==> src/rtl/jtag_shift_master.sv <==
// JTAG scan master: walks a downstream TAP through a TMS reset sequence,
// then runs DR or IR shift scans on request and captures the returned TDO bits.
module jtag_shift_master #(
    parameter int unsigned MAX_LEN = 32
) (
    input  logic               TCK,
    input  logic               TRST_N,
    input  logic               start,
    input  logic               is_ir,
    input  logic [5:0]         len,
    input  logic [MAX_LEN-1:0] data_in,
    input  logic               TDO,
    output logic               TMS,
    output logic               TDI,
    output logic               busy,
    output logic               done,
    output logic [MAX_LEN-1:0] data_out
);

    typedef enum logic [2:0] {
        StRstSeq,
        StIdle,
        StSelDr,
        StSelIr,
        StCapture,
        StShift,
        StExit1,
        StUpdate
    } state_e;

    localparam logic [5:0] LenMax = 6'(MAX_LEN);

    state_e             state_q, state_d;
    logic [5:0]         cnt_q, cnt_d;
    logic               is_ir_q, is_ir_d;
    logic [5:0]         last_q, last_d;
    logic [MAX_LEN-1:0] data_q, data_d;
    logic [MAX_LEN-1:0] dout_q, dout_d;
    logic               tms_q, tms_d;
    logic               tdi_q, tdi_d;
    logic               busy_q, busy_d;
    logic               done_q, done_d;

    logic               accept;
    logic [5:0]         len_eff;
    logic [MAX_LEN-1:0] keep_mask;
    logic [MAX_LEN-1:0] bit_sel;
    logic [MAX_LEN-1:0] data_sh;

    assign TMS      = tms_q;
    assign TDI      = tdi_q;
    assign busy     = busy_q;
    assign done     = done_q;
    assign data_out = dout_q;

    // A request can only be taken while idle or in the done cycle of the previous scan.
    assign accept = start && !busy_q && (state_q == StIdle || state_q == StUpdate);

    always_comb begin
        len_eff = len;
        if (len == 6'd0) begin
            len_eff = 6'd1;
        end else if (len > LenMax) begin
            len_eff = LenMax;
        end
    end

    assign keep_mask = ~({MAX_LEN{1'b1}} << len_eff);
    assign bit_sel   = {{(MAX_LEN-1){1'b0}}, 1'b1} << cnt_q;

    // Next-state and operand latching.
    always_comb begin
        state_d = state_q;
        cnt_d   = cnt_q;
        is_ir_d = is_ir_q;
        last_d  = last_q;
        data_d  = data_q;
        dout_d  = dout_q;

        unique case (state_q)
            StRstSeq: begin
                if (cnt_q == 6'd5) begin
                    state_d = StIdle;
                    cnt_d   = 6'd0;
                end else begin
                    cnt_d = cnt_q + 6'd1;
                end
            end
            StIdle: begin
                state_d = StIdle;
            end
            StSelDr: begin
                state_d = is_ir_q ? StSelIr : StCapture;
                cnt_d   = 6'd0;
            end
            StSelIr: begin
                state_d = StCapture;
                cnt_d   = 6'd0;
            end
            StCapture: begin
                // Two TMS=0 cycles: into Capture, then into Shift.
                if (cnt_q == 6'd0) begin
                    cnt_d = 6'd1;
                end else begin
                    state_d = StShift;
                    cnt_d   = 6'd0;
                end
            end
            StShift: begin
                dout_d = (dout_q & ~bit_sel) | (TDO ? bit_sel : '0);
                if (cnt_q == last_q) begin
                    state_d = StExit1;
                end else begin
                    cnt_d = cnt_q + 6'd1;
                end
            end
            StExit1: begin
                state_d = StUpdate;
            end
            StUpdate: begin
                state_d = StIdle;
            end
            default: begin
                state_d = StRstSeq;
                cnt_d   = 6'd0;
            end
        endcase

        if (accept) begin
            state_d = StSelDr;
            cnt_d   = 6'd0;
            is_ir_d = is_ir;
            last_d  = len_eff - 6'd1;
            data_d  = data_in;
            dout_d  = dout_q & keep_mask;
        end
    end

    assign data_sh = data_d >> cnt_d;

    // Registered pin values are decoded from the state being entered.
    always_comb begin
        tms_d  = 1'b0;
        tdi_d  = 1'b0;
        busy_d = 1'b1;
        done_d = 1'b0;
        case (state_d)
            StRstSeq: tms_d = 1'b1;
            StIdle:   busy_d = 1'b0;
            StSelDr:  tms_d = 1'b1;
            StSelIr:  tms_d = 1'b1;
            StShift: begin
                tms_d = (cnt_d == last_d);
                tdi_d = data_sh[0];
            end
            StExit1:  tms_d = 1'b1;
            StUpdate: begin
                done_d = 1'b1;
                busy_d = 1'b0;
            end
            default: begin
                tms_d = 1'b0;
            end
        endcase
    end

    always_ff @(posedge TCK) begin
        if (!TRST_N) begin
            state_q <= StRstSeq;
            cnt_q   <= 6'd0;
            is_ir_q <= 1'b0;
            last_q  <= 6'd0;
            data_q  <= '0;
            dout_q  <= '0;
            tms_q   <= 1'b1;
            tdi_q   <= 1'b0;
            busy_q  <= 1'b1;
            done_q  <= 1'b0;
        end else begin
            state_q <= state_d;
            cnt_q   <= cnt_d;
            is_ir_q <= is_ir_d;
            last_q  <= last_d;
            data_q  <= data_d;
            dout_q  <= dout_d;
            tms_q   <= tms_d;
            tdi_q   <= tdi_d;
            busy_q  <= busy_d;
            done_q  <= done_d;
        end
    end

endmodule
==> config.mk <==
export PLATFORM = ihp-sg13g2
export DESIGN_NAME = jtag_shift_master
export DESIGN_NICKNAME = d
export VERILOG_FILES = /design/src/rtl/jtag_shift_master.sv
export SDC_FILE = /design/constraint.sdc
export NUM_CORES = 1
export LEC_CHECK = 0
export BUFFER_PORTS_ARGS = -buffer_cell sg13g2_buf_2
export CAP_MARGIN = 20
export CORE_ASPECT_RATIO = 0.9
export CORE_UTILIZATION = 60
export CTS_BUF_LIST = sg13g2_buf_4 sg13g2_buf_8
export DETAILED_ROUTE_END_ITERATION = 7
export GPL_TIMING_DRIVEN = 0
export PLACE_DENSITY = 0.86
export SYNTH_ARGS = -nofsm -noshare
export SYNTH_HDL_FRONTEND = slang
export SYNTH_SLANG_ARGS = --single-unit
==> constraint.sdc <==
create_clock -name TCK -period 2.1 [get_ports TCK]
set_input_delay 0.42 -clock TCK [delete_from_list [all_inputs] [get_ports TCK]]
set_output_delay 0.42 -clock TCK [all_outputs]
set_load 0.02 [all_outputs]
==> flow_summary.toml, run 1 <==
[pwr]
cellLeakagePower_nw = 290
power_density_mw_per_mm2 = 292
p_total_mw = 3.58
ir_drop_mv = 6.23

[synthesis]
ys_seq_area_frac = 0.425
syn_area_mm2 = 0.00969
syn_area_per_cell_um2 = 14.0
synthDistinctLibCells = 34
synth_cells = 692
ys.flop_type = "dfrbpq_1"
ys_warn_count = 1
synth-seq-cells = 84

[critical_path]
arrival_ns = 2.40
cp-end-kind = "flip-flop"
path_class = "reg2reg"
start_kind = "flip-flop"
required_ns = 2.32
path_max_fanout = 4

[clock_tree]
cts_sinks = 84
cts_tree = "done"
h-tree-depth = 4
clkLatencyLatePin_ns = 0.35
numCtsBuffers = 17
clockRootBuffer = "buf_4"
cts_buffer_depth = 2
clk_pin_slew_ns = 0.04

[final_layout]
drive_gt1_frac = 0.168
nNetsFinal = 984
n_antenna_cell = 0
final_util = 0.785
stdcell_area_mm2 = 0.0123
syn2layout_area_growth_pct = 26.7

[floorplanning]
dieArea_mm2 = 0.0263
initial_core_util = 0.619
n_tap_cell = 0
ioPinCount = 79
row_count = 31
die_h_um = 156
core_mm2 = 0.0156
die_x_um = 169

[sta]
finalWorstSetupSlack_ns = -0.0848
rsz0062_at_grt = "true"
hold_viol = 0
drv_fanout = 1
final-setup-viol-count = 2
finalClockSkew_ns = 0.0136
hold_slack_ns = 0.250
max_freq_mhz = 458
setup-tns-final_ns = -0.0932
post-route-period-util = 1.04
relSlewSlack = 0.802
min_period_ns = 2.18
maxSlewViolCount = 0
max_slew.worst_pin.slew_ns = 0.497

[grt]
use_metal2 = 0.325
overflow = 0
gr-max-usage-layer = "Metal2"
grt_use_metal4 = 0.00439
grt_first_pass_wirelength_um = 39600
antenna_found_initial = 0
grt_pass1_vias = 5906
grtUsagemetal3 = 0.216
grt_max_degree = 17
grtUsageTotal = 0.133

[detailed_routing]
post_drt_wl_per_cell_um = 27.7
antenna_left = 0
first_pass_iters = 5
wl_um = 26400
vias_per_cell = 6.43
drt_iter0_markers = 703
num_vias = 6119
drc = 0

[placement]
dpl.hpwl_um = 19700
place_area_mm2 = 0.0113
io_buffers = 73
gp_congestion = 0.564

[min_path]
worstHoldPathType = "in2reg"

[status]
outcome = "complete, but fails checks"
violations = "max-fanout violations, negative setup slack"

[flow_run]
max_cap_violations = 0
layer usage:
layer / part of all wire / wire length [um] / up-vias
Metal5: 0.0076 / 201 / -
Metal4: 0.11 / 2800 / 26
Metal3: 0.44 / 11600 / 493
Metal2: 0.44 / 11700 / 2751
Metal1: - / - / 2849
flip-flops by register name, indices dropped and copies added, names as in the netlist:
signal    cells
TMS           1
busy          1
is_ir_q       1
last_q        6
state_q       3
data_out     32
TDI           1
done          1
cnt_q         6
data_q       32
kinds of logic (layout without fill, tap and decap cells):
logic type      after synthesis  in the layout  synth area share
mux                          15             15            0.0281
buf+inv                      71            247            0.0629
compound gates              160            160             0.159
flops                        84             84             0.425
xor+xnor                     12             12            0.0180
simple gates                349            349             0.306
other cells                   1             84          0.000749
final timing paths:
path	depth (start not counted)	start	end	slack [ns]
setup / recovery	15	cnt_q[3]	TDI	-0.08
hold / removal	3	data_in[7]	data_q[7]	0.25
setup reg to reg	15	cnt_q[3]	TDI	-0.08
hold reg to reg	2	data_out[8]	data_out[8]	0.29
cell usage in the layout, fill, tap and decap left out, types with 2 or more instances in the layout:
cell / n
xnor2_1: 11
and2_1: 25
dfrbpq_1: 83
nor3_1: 17
o21ai_1: 58
a21oi_1: 72
buf_4: 15
nand2_2: 3
or2_1: 14
a221oi_1: 4
nand2b_1: 14
buf_8: 25
mux2_1: 15
nand4_1: 15
nor3_2: 2
tiehi: 84
or3_1: 4
nand3_1: 45
buf_2: 97
nand3b_1: 2
nor4_1: 2
and4_1: 2
nand2_1: 109
a22oi_1: 14
buf_1: 82
nor2_1: 65
nor2_2: 8
and3_1: 6
buf_16: 3
nor2b_1: 11
nand2b_2: 2
a21o_1: 11
inv_1: 24
per-stage QoR:
step | setup slack (ns) | instances
4_1_cts | 0.0131 | 935
3_5_place_dp | -0.561 | 894
5_1_grt | -0.211 | 951
6_report | -0.0848 | 951
3_3_place_gp | -0.141 | 848
2_1_floorplan | 0.347 | 775
Yosys cell counts (all sizes together) (11+ instances only):
master  count  share of area
a21o       11          0.014
a21oi      73          0.068
a22oi      14          0.016
and2       26          0.024
buf        58          0.056
dfrbpq     84           0.42
inv        13         0.0073
mux2       15          0.028
nand2     112          0.085
nand2b     16          0.016
nand3      45          0.042
nand4      15          0.017
nor2       73          0.057
nor2b      11          0.010
nor3       19          0.019
o21ai      58          0.054
or2        14          0.013
xnor2      11          0.016
report_power, final:
| part | total [mW] | switching (mW) | internal (mW) |
|---|---|---|---|
| Sequential | 2.17 | 0.00390 | 2.16 |
| Clock | 1.04 | 0.449 | 0.592 |
| Combinational | 0.370 | 0.214 | 0.156 |
| Total | 3.58 | 0.667 | 2.91 |
critical path: stages (launching register included):
cell and delay (ns):
dfrbpq_1 0.21, buf_8 0.09, xnor2_1 0.10, nand4_1 0.17, buf_4 0.12, a221oi_1 0.16, buf_2 0.15, nor2b_1 0.08
nor3_2 0.16, buf_1 0.12, buf_1 0.08, mux2_1 0.16, a221oi_1 0.24, nor3_2 0.07, nand4_1 0.06, nand3_1 0.08
what timing repair did:
| item | in CTS | in global routing |
|---|---|---|
| setup buffers | 12 | 18 |
| resized for setup | 36 | 29 |
| endpoints found under the setup margin | 46 | 31 |
| pin swaps | 7 | 15 |
| hold buffers | 0 | 0 |
| gates cloned | 0 | 0 |
layout make-up:
type	count	area, um^2
plain buffers	56	546
clock buffers	17	392
clock inverters	12	65.3
fillers	656	3360
inverters	13	72.6
multi-input cells	536	4990
flip-flops and latches	84	4120
tie cells	84	610
repair buffers	149	1480
(Power assumes the default switching activity.)
==> run 2, diff against run 1 <==
RECOVER_POWER = 50   (was unset)
==> flow_summary.toml, run 2 (synthesis results as in run 1) <==
[status]
outcome = "complete, but fails checks"
violations = "max-fanout violations, negative setup slack"

[sta]
max_slew.worst_pin.slew_ns = 0.529
min_period_ns = 2.19
rsz0062_at_grt = "true"
max_freq_mhz = 457
final-setup-viol-count = 4
finalClockSkew_ns = 0.0124
setup-tns-final_ns = -0.107
relSlewSlack = 0.789
drv_fanout = 1
maxSlewViolCount = 0
hold_viol = 0
post-route-period-util = 1.04
finalWorstSetupSlack_ns = -0.0864

[grt]
grt_first_pass_wirelength_um = 39600
overflow = 0
grt_max_degree = 17
antenna_found_initial = 0
grt_pass1_vias = 5906
grtUsageTotal = 0.133

[floorplanning]
ioPinCount = 79
n_tap_cell = 0
die_h_um = 156
row_count = 31
initial_core_util = 0.619
core_mm2 = 0.0156
die_x_um = 169
dieArea_mm2 = 0.0263

[critical_path]
start_kind = "flip-flop"
arrival_ns = 2.40
ff2ff_path_depth = 15
path_class = "reg2reg"
required_ns = 2.31
path_max_fanout = 4
cp-end-kind = "flip-flop"

[placement]
dpl.hpwl_um = 19700
place_area_mm2 = 0.0113
io_buffers = 73
gp_congestion = 0.564

[min_path]
min_path_cells = 3
worstHoldPathType = "in2reg"

[final_layout]
stdcell_area_mm2 = 0.0122
fillers = 680
final_common_cell = "buf_1"
drive_gt1_frac = 0.123
nNetsFinal = 984
final_util = 0.780
final_cell_mix = "buf_1 (123), nand2_1 (109), tiehi (84), dfrbpq_1 (83), a21oi_1 (73)"
n_antenna_cell = 0
syn2layout_area_growth_pct = 25.9

[pwr]
ir_drop_mv = 6.23
power_density_mw_per_mm2 = 294
p_total_mw = 3.58
cellLeakagePower_nw = 289

[detailed_routing]
vias_per_cell = 6.47
num_vias = 6152
dr_wl_metal3_um = 11800
wl_metal2_um = 11800
drc = 0
antenna_left = 0
post_drt_wl_per_cell_um = 27.8
wl_metal4_um = 2730
wl_um = 26500
first_pass_iters = 5
drt_iter0_markers = 741

[flow_run]
max_cap_violations = 0

[clock_tree]
cts_tree = "done"
h-tree-depth = 4
numCtsBuffers = 17
cts_sinks = 84
clockRootBuffer = "buf_4"
clk_pin_slew_ns = 0.04
postCtsHoldBufs = 0
clkLatencyLatePin_ns = 0.34
cts_buffer_depth = 2
==> run 2: area by class of cell <==
type	instances	area (um^2)	share of cell area
Buffer	56	541	0.0444
Clock buffer	17	392	0.0321
Clock inverter	12	65.3	0.00536
Inverter	13	72.6	0.00595
Multi-Input combinational cell	536	4980	0.409
Sequential cell	84	4120	0.338
Tie cell	84	610	0.0500
Timing Repair Buffer	149	1410	0.116
==> run 2: timing repair <==
item | CTS | global route
setup buffers | 12 | 18
gates resized for setup | 36 | 29
endpoints found under the setup margin | 46 | 31
pin swaps | 7 | 15
==> run 2: critical path: stages (launching register included) <==
cell and delay [ns]:
dfrbpq_1 0.21, buf_8 0.09, xnor2_1 0.09, nand4_1 0.16, buf_4 0.12, a221oi_1 0.16
buf_2 0.15, nor2b_1 0.08, nor3_2 0.16, buf_1 0.12, buf_1 0.08, mux2_1 0.16
a221oi_1 0.25, nor3_2 0.07, nand4_1 0.06, nand3_1 0.08
==> run 2: per-layer routing <==
| metal | GRT usage | vias up | part of all wire |
|---|---|---|---|
| Metal1 | - | 2849 | - |
| Metal2 | 0.325 | 2797 | 0.45 |
| Metal3 | 0.216 | 486 | 0.45 |
| Metal4 | 0.00439 | 20 | 0.10 |
| Metal5 | 0 | - | 0.0045 |
==> run 2: final timing paths <==
path	startpoint	end	slack (ns)
setup / recovery	cnt_q[3]	TDI	-0.09
setup reg to reg	cnt_q[3]	TDI	-0.09
hold / removal	data_in[7]	data_q[7]	0.25
hold reg to reg	data_out[8]	data_out[8]	0.29
==> run 2: report_power, final <==
group          switching, mW  internal (mW)  total [mW]
Combinational          0.215          0.155       0.371
Clock                  0.450          0.592        1.04
Sequential           0.00390           2.16        2.17
Total                  0.670           2.91        3.58
==> run 2: stage by stage <==
step / hold slack, ns / cells / worst slack, ns
after floorplan: 0.273 / 775 / 0.347
after detailed placement: 0.287 / 894 / -0.561
after global routing: 0.223 / 951 / -0.211
after CTS: 0.241 / 935 / 0.0131
final: 0.250 / 951 / -0.0864
after global placement: 0.285 / 848 / -0.141
==> run 3, diff against run 2 <==
clock period = 2.2 ns   (was 2.1 ns; I/O delays follow)
==> flow_summary.toml, run 3 (synthesis results as in run 1) <==
[status]
outcome = "complete, but fails checks"
violations = "max-fanout violations"

[placement]
io_buffers = 73
gp_congestion = 0.564
dp_cells = 894
pre_cts_ws_ns = -0.461
place_area_mm2 = 0.0113
dpl.hpwl_um = 19700

[final_layout]
final_util = 0.775
final_cell_mix = "buf_1 (114), nand2_1 (109), tiehi (84), dfrbpq_1 (83), a21oi_1 (73)"
syn2layout_area_growth_pct = 25.1
final_common_cell = "buf_1"
n_antenna_cell = 0
nNetsFinal = 977
stdcell_count = 944
stdcell_area_mm2 = 0.0121
drive_gt1_frac = 0.126
fillers = 696

[detailed_routing]
wl_um = 26100
drt_iter0_markers = 764
first_pass_iters = 5
drc = 0
dr_wl_metal3_um = 11600
wl_metal4_um = 2520
vias_per_cell = 6.46
post_drt_wl_per_cell_um = 27.6
antenna_left = 0
wl_metal2_um = 11800
num_vias = 6101

[floorplanning]
die_h_um = 156
core_mm2 = 0.0156
ioPinCount = 79
initial_core_util = 0.619
n_tap_cell = 0
die_x_um = 169
row_count = 31
dieArea_mm2 = 0.0263

[critical_path]
cpMaxStageDelayCell = "a221oi_1"
path_max_fanout = 8
slowest_delay_ns = 0.21
arrival_ns = 2.39
path_class = "reg2reg"
path_buf_inv = 6
crit_family = "buffers and inverters"
cp-end-kind = "flip-flop"
required_ns = 2.42
start_kind = "flip-flop"
path_cells = "buf_8 > buf_16 > xnor2_1 > nand4_1 > buf_4 > a221oi_1 > buf_2 > nor2b_1 > nor3_2 > buf_8 > buf_16 > mux2_1 > a221oi_1 > nor3_2 > nand4_1 > nand3_1"

[clock_tree]
numCtsBuffers = 17
clockRootBuffer = "buf_4"
clkLatencyLatePin_ns = 0.34
cts_buffer_depth = 2
cts_sinks = 84
h-tree-depth = 4
cts_tree = "done"
clk_pin_slew_ns = 0.04

[sta]
rsz0062_at_grt = "true"
setup-tns-final_ns = 0
post-route-period-util = 0.983
max_freq_mhz = 462
max_slew.worst_pin.slew_ns = 0.509
hold_viol = 0
maxSlewViolCount = 0
final-setup-viol-count = 0
relSlewSlack = 0.797
min_period_ns = 2.16
drv_fanout = 1
finalWorstSetupSlack_ns = 0.0373
hold_slack_ns = 0.265
finalClockSkew_ns = 0.0116

[grt]
grt_first_pass_wirelength_um = 39400
grtUsageTotal = 0.132
antenna_found_initial = 0
grt_pass1_vias = 5885
overflow = 0
grt_max_degree = 17

[min_path]
worstHoldPathType = "in2reg"

[pwr]
cellLeakagePower_nw = 289
p_total_mw = 3.40
ir_drop_mv = 5.67
power_density_mw_per_mm2 = 281

[flow_run]
max_cap_violations = 0
==> run 3: cell type report <==
class | count | area, um^2 | area share
buffer | 58 | 570 | 0.0470
multi-input combinational | 536 | 4980 | 0.411
clock inverter | 12 | 65.3 | 0.00539
sequential | 84 | 4120 | 0.340
inverter | 13 | 72.6 | 0.00599
tie | 84 | 610 | 0.0503
timing repair buffer | 140 | 1310 | 0.108
clock buffer | 17 | 392 | 0.0323
==> run 3: path summary, 6_finish.rpt <==
check,endpoint,slack [ns],cells after the start,from
worst max-delay path,TDI,0.04,16,cnt_q[2]
worst min-delay path,data_q[20],0.26,3,data_in[20]
worst max register to register,TDI,0.04,16,cnt_q[2]
worst min register to register,data_out[8],0.30,2,data_out[8]
==> run 3: timing repair <==
action | CTS | global route
hold buffers | 0 | 0
cloned | 0 | 0
gates resized for setup | 22 | 34
setup buffers | 10 | 11
hold endpoints to repair | 0 | 0
pin swaps | 4 | 15
setup endpoints to repair | 46 | 30
==> run 3: routing by layer <==
| metal | vias to the layer above | GRT usage | share of wire |
|---|---|---|---|
| Metal5 | - | 0 | 0.0056 |
| Metal4 | 24 | 0.00369 | 0.097 |
| Metal3 | 478 | 0.216 | 0.44 |
| Metal2 | 2761 | 0.320 | 0.45 |
| Metal1 | 2838 | - | - |
==> run 3: power breakdown <==
group	total (mW)	switching [mW]	internal, mW
logic	0.343	0.202	0.141
clock network	0.991	0.426	0.565
registers	2.07	0.00305	2.07
==> run 3: worst min-delay path: stages <==
cell	delay (ns)
buf_2	0.06
nand2_1	0.03
a21oi_1	0.05
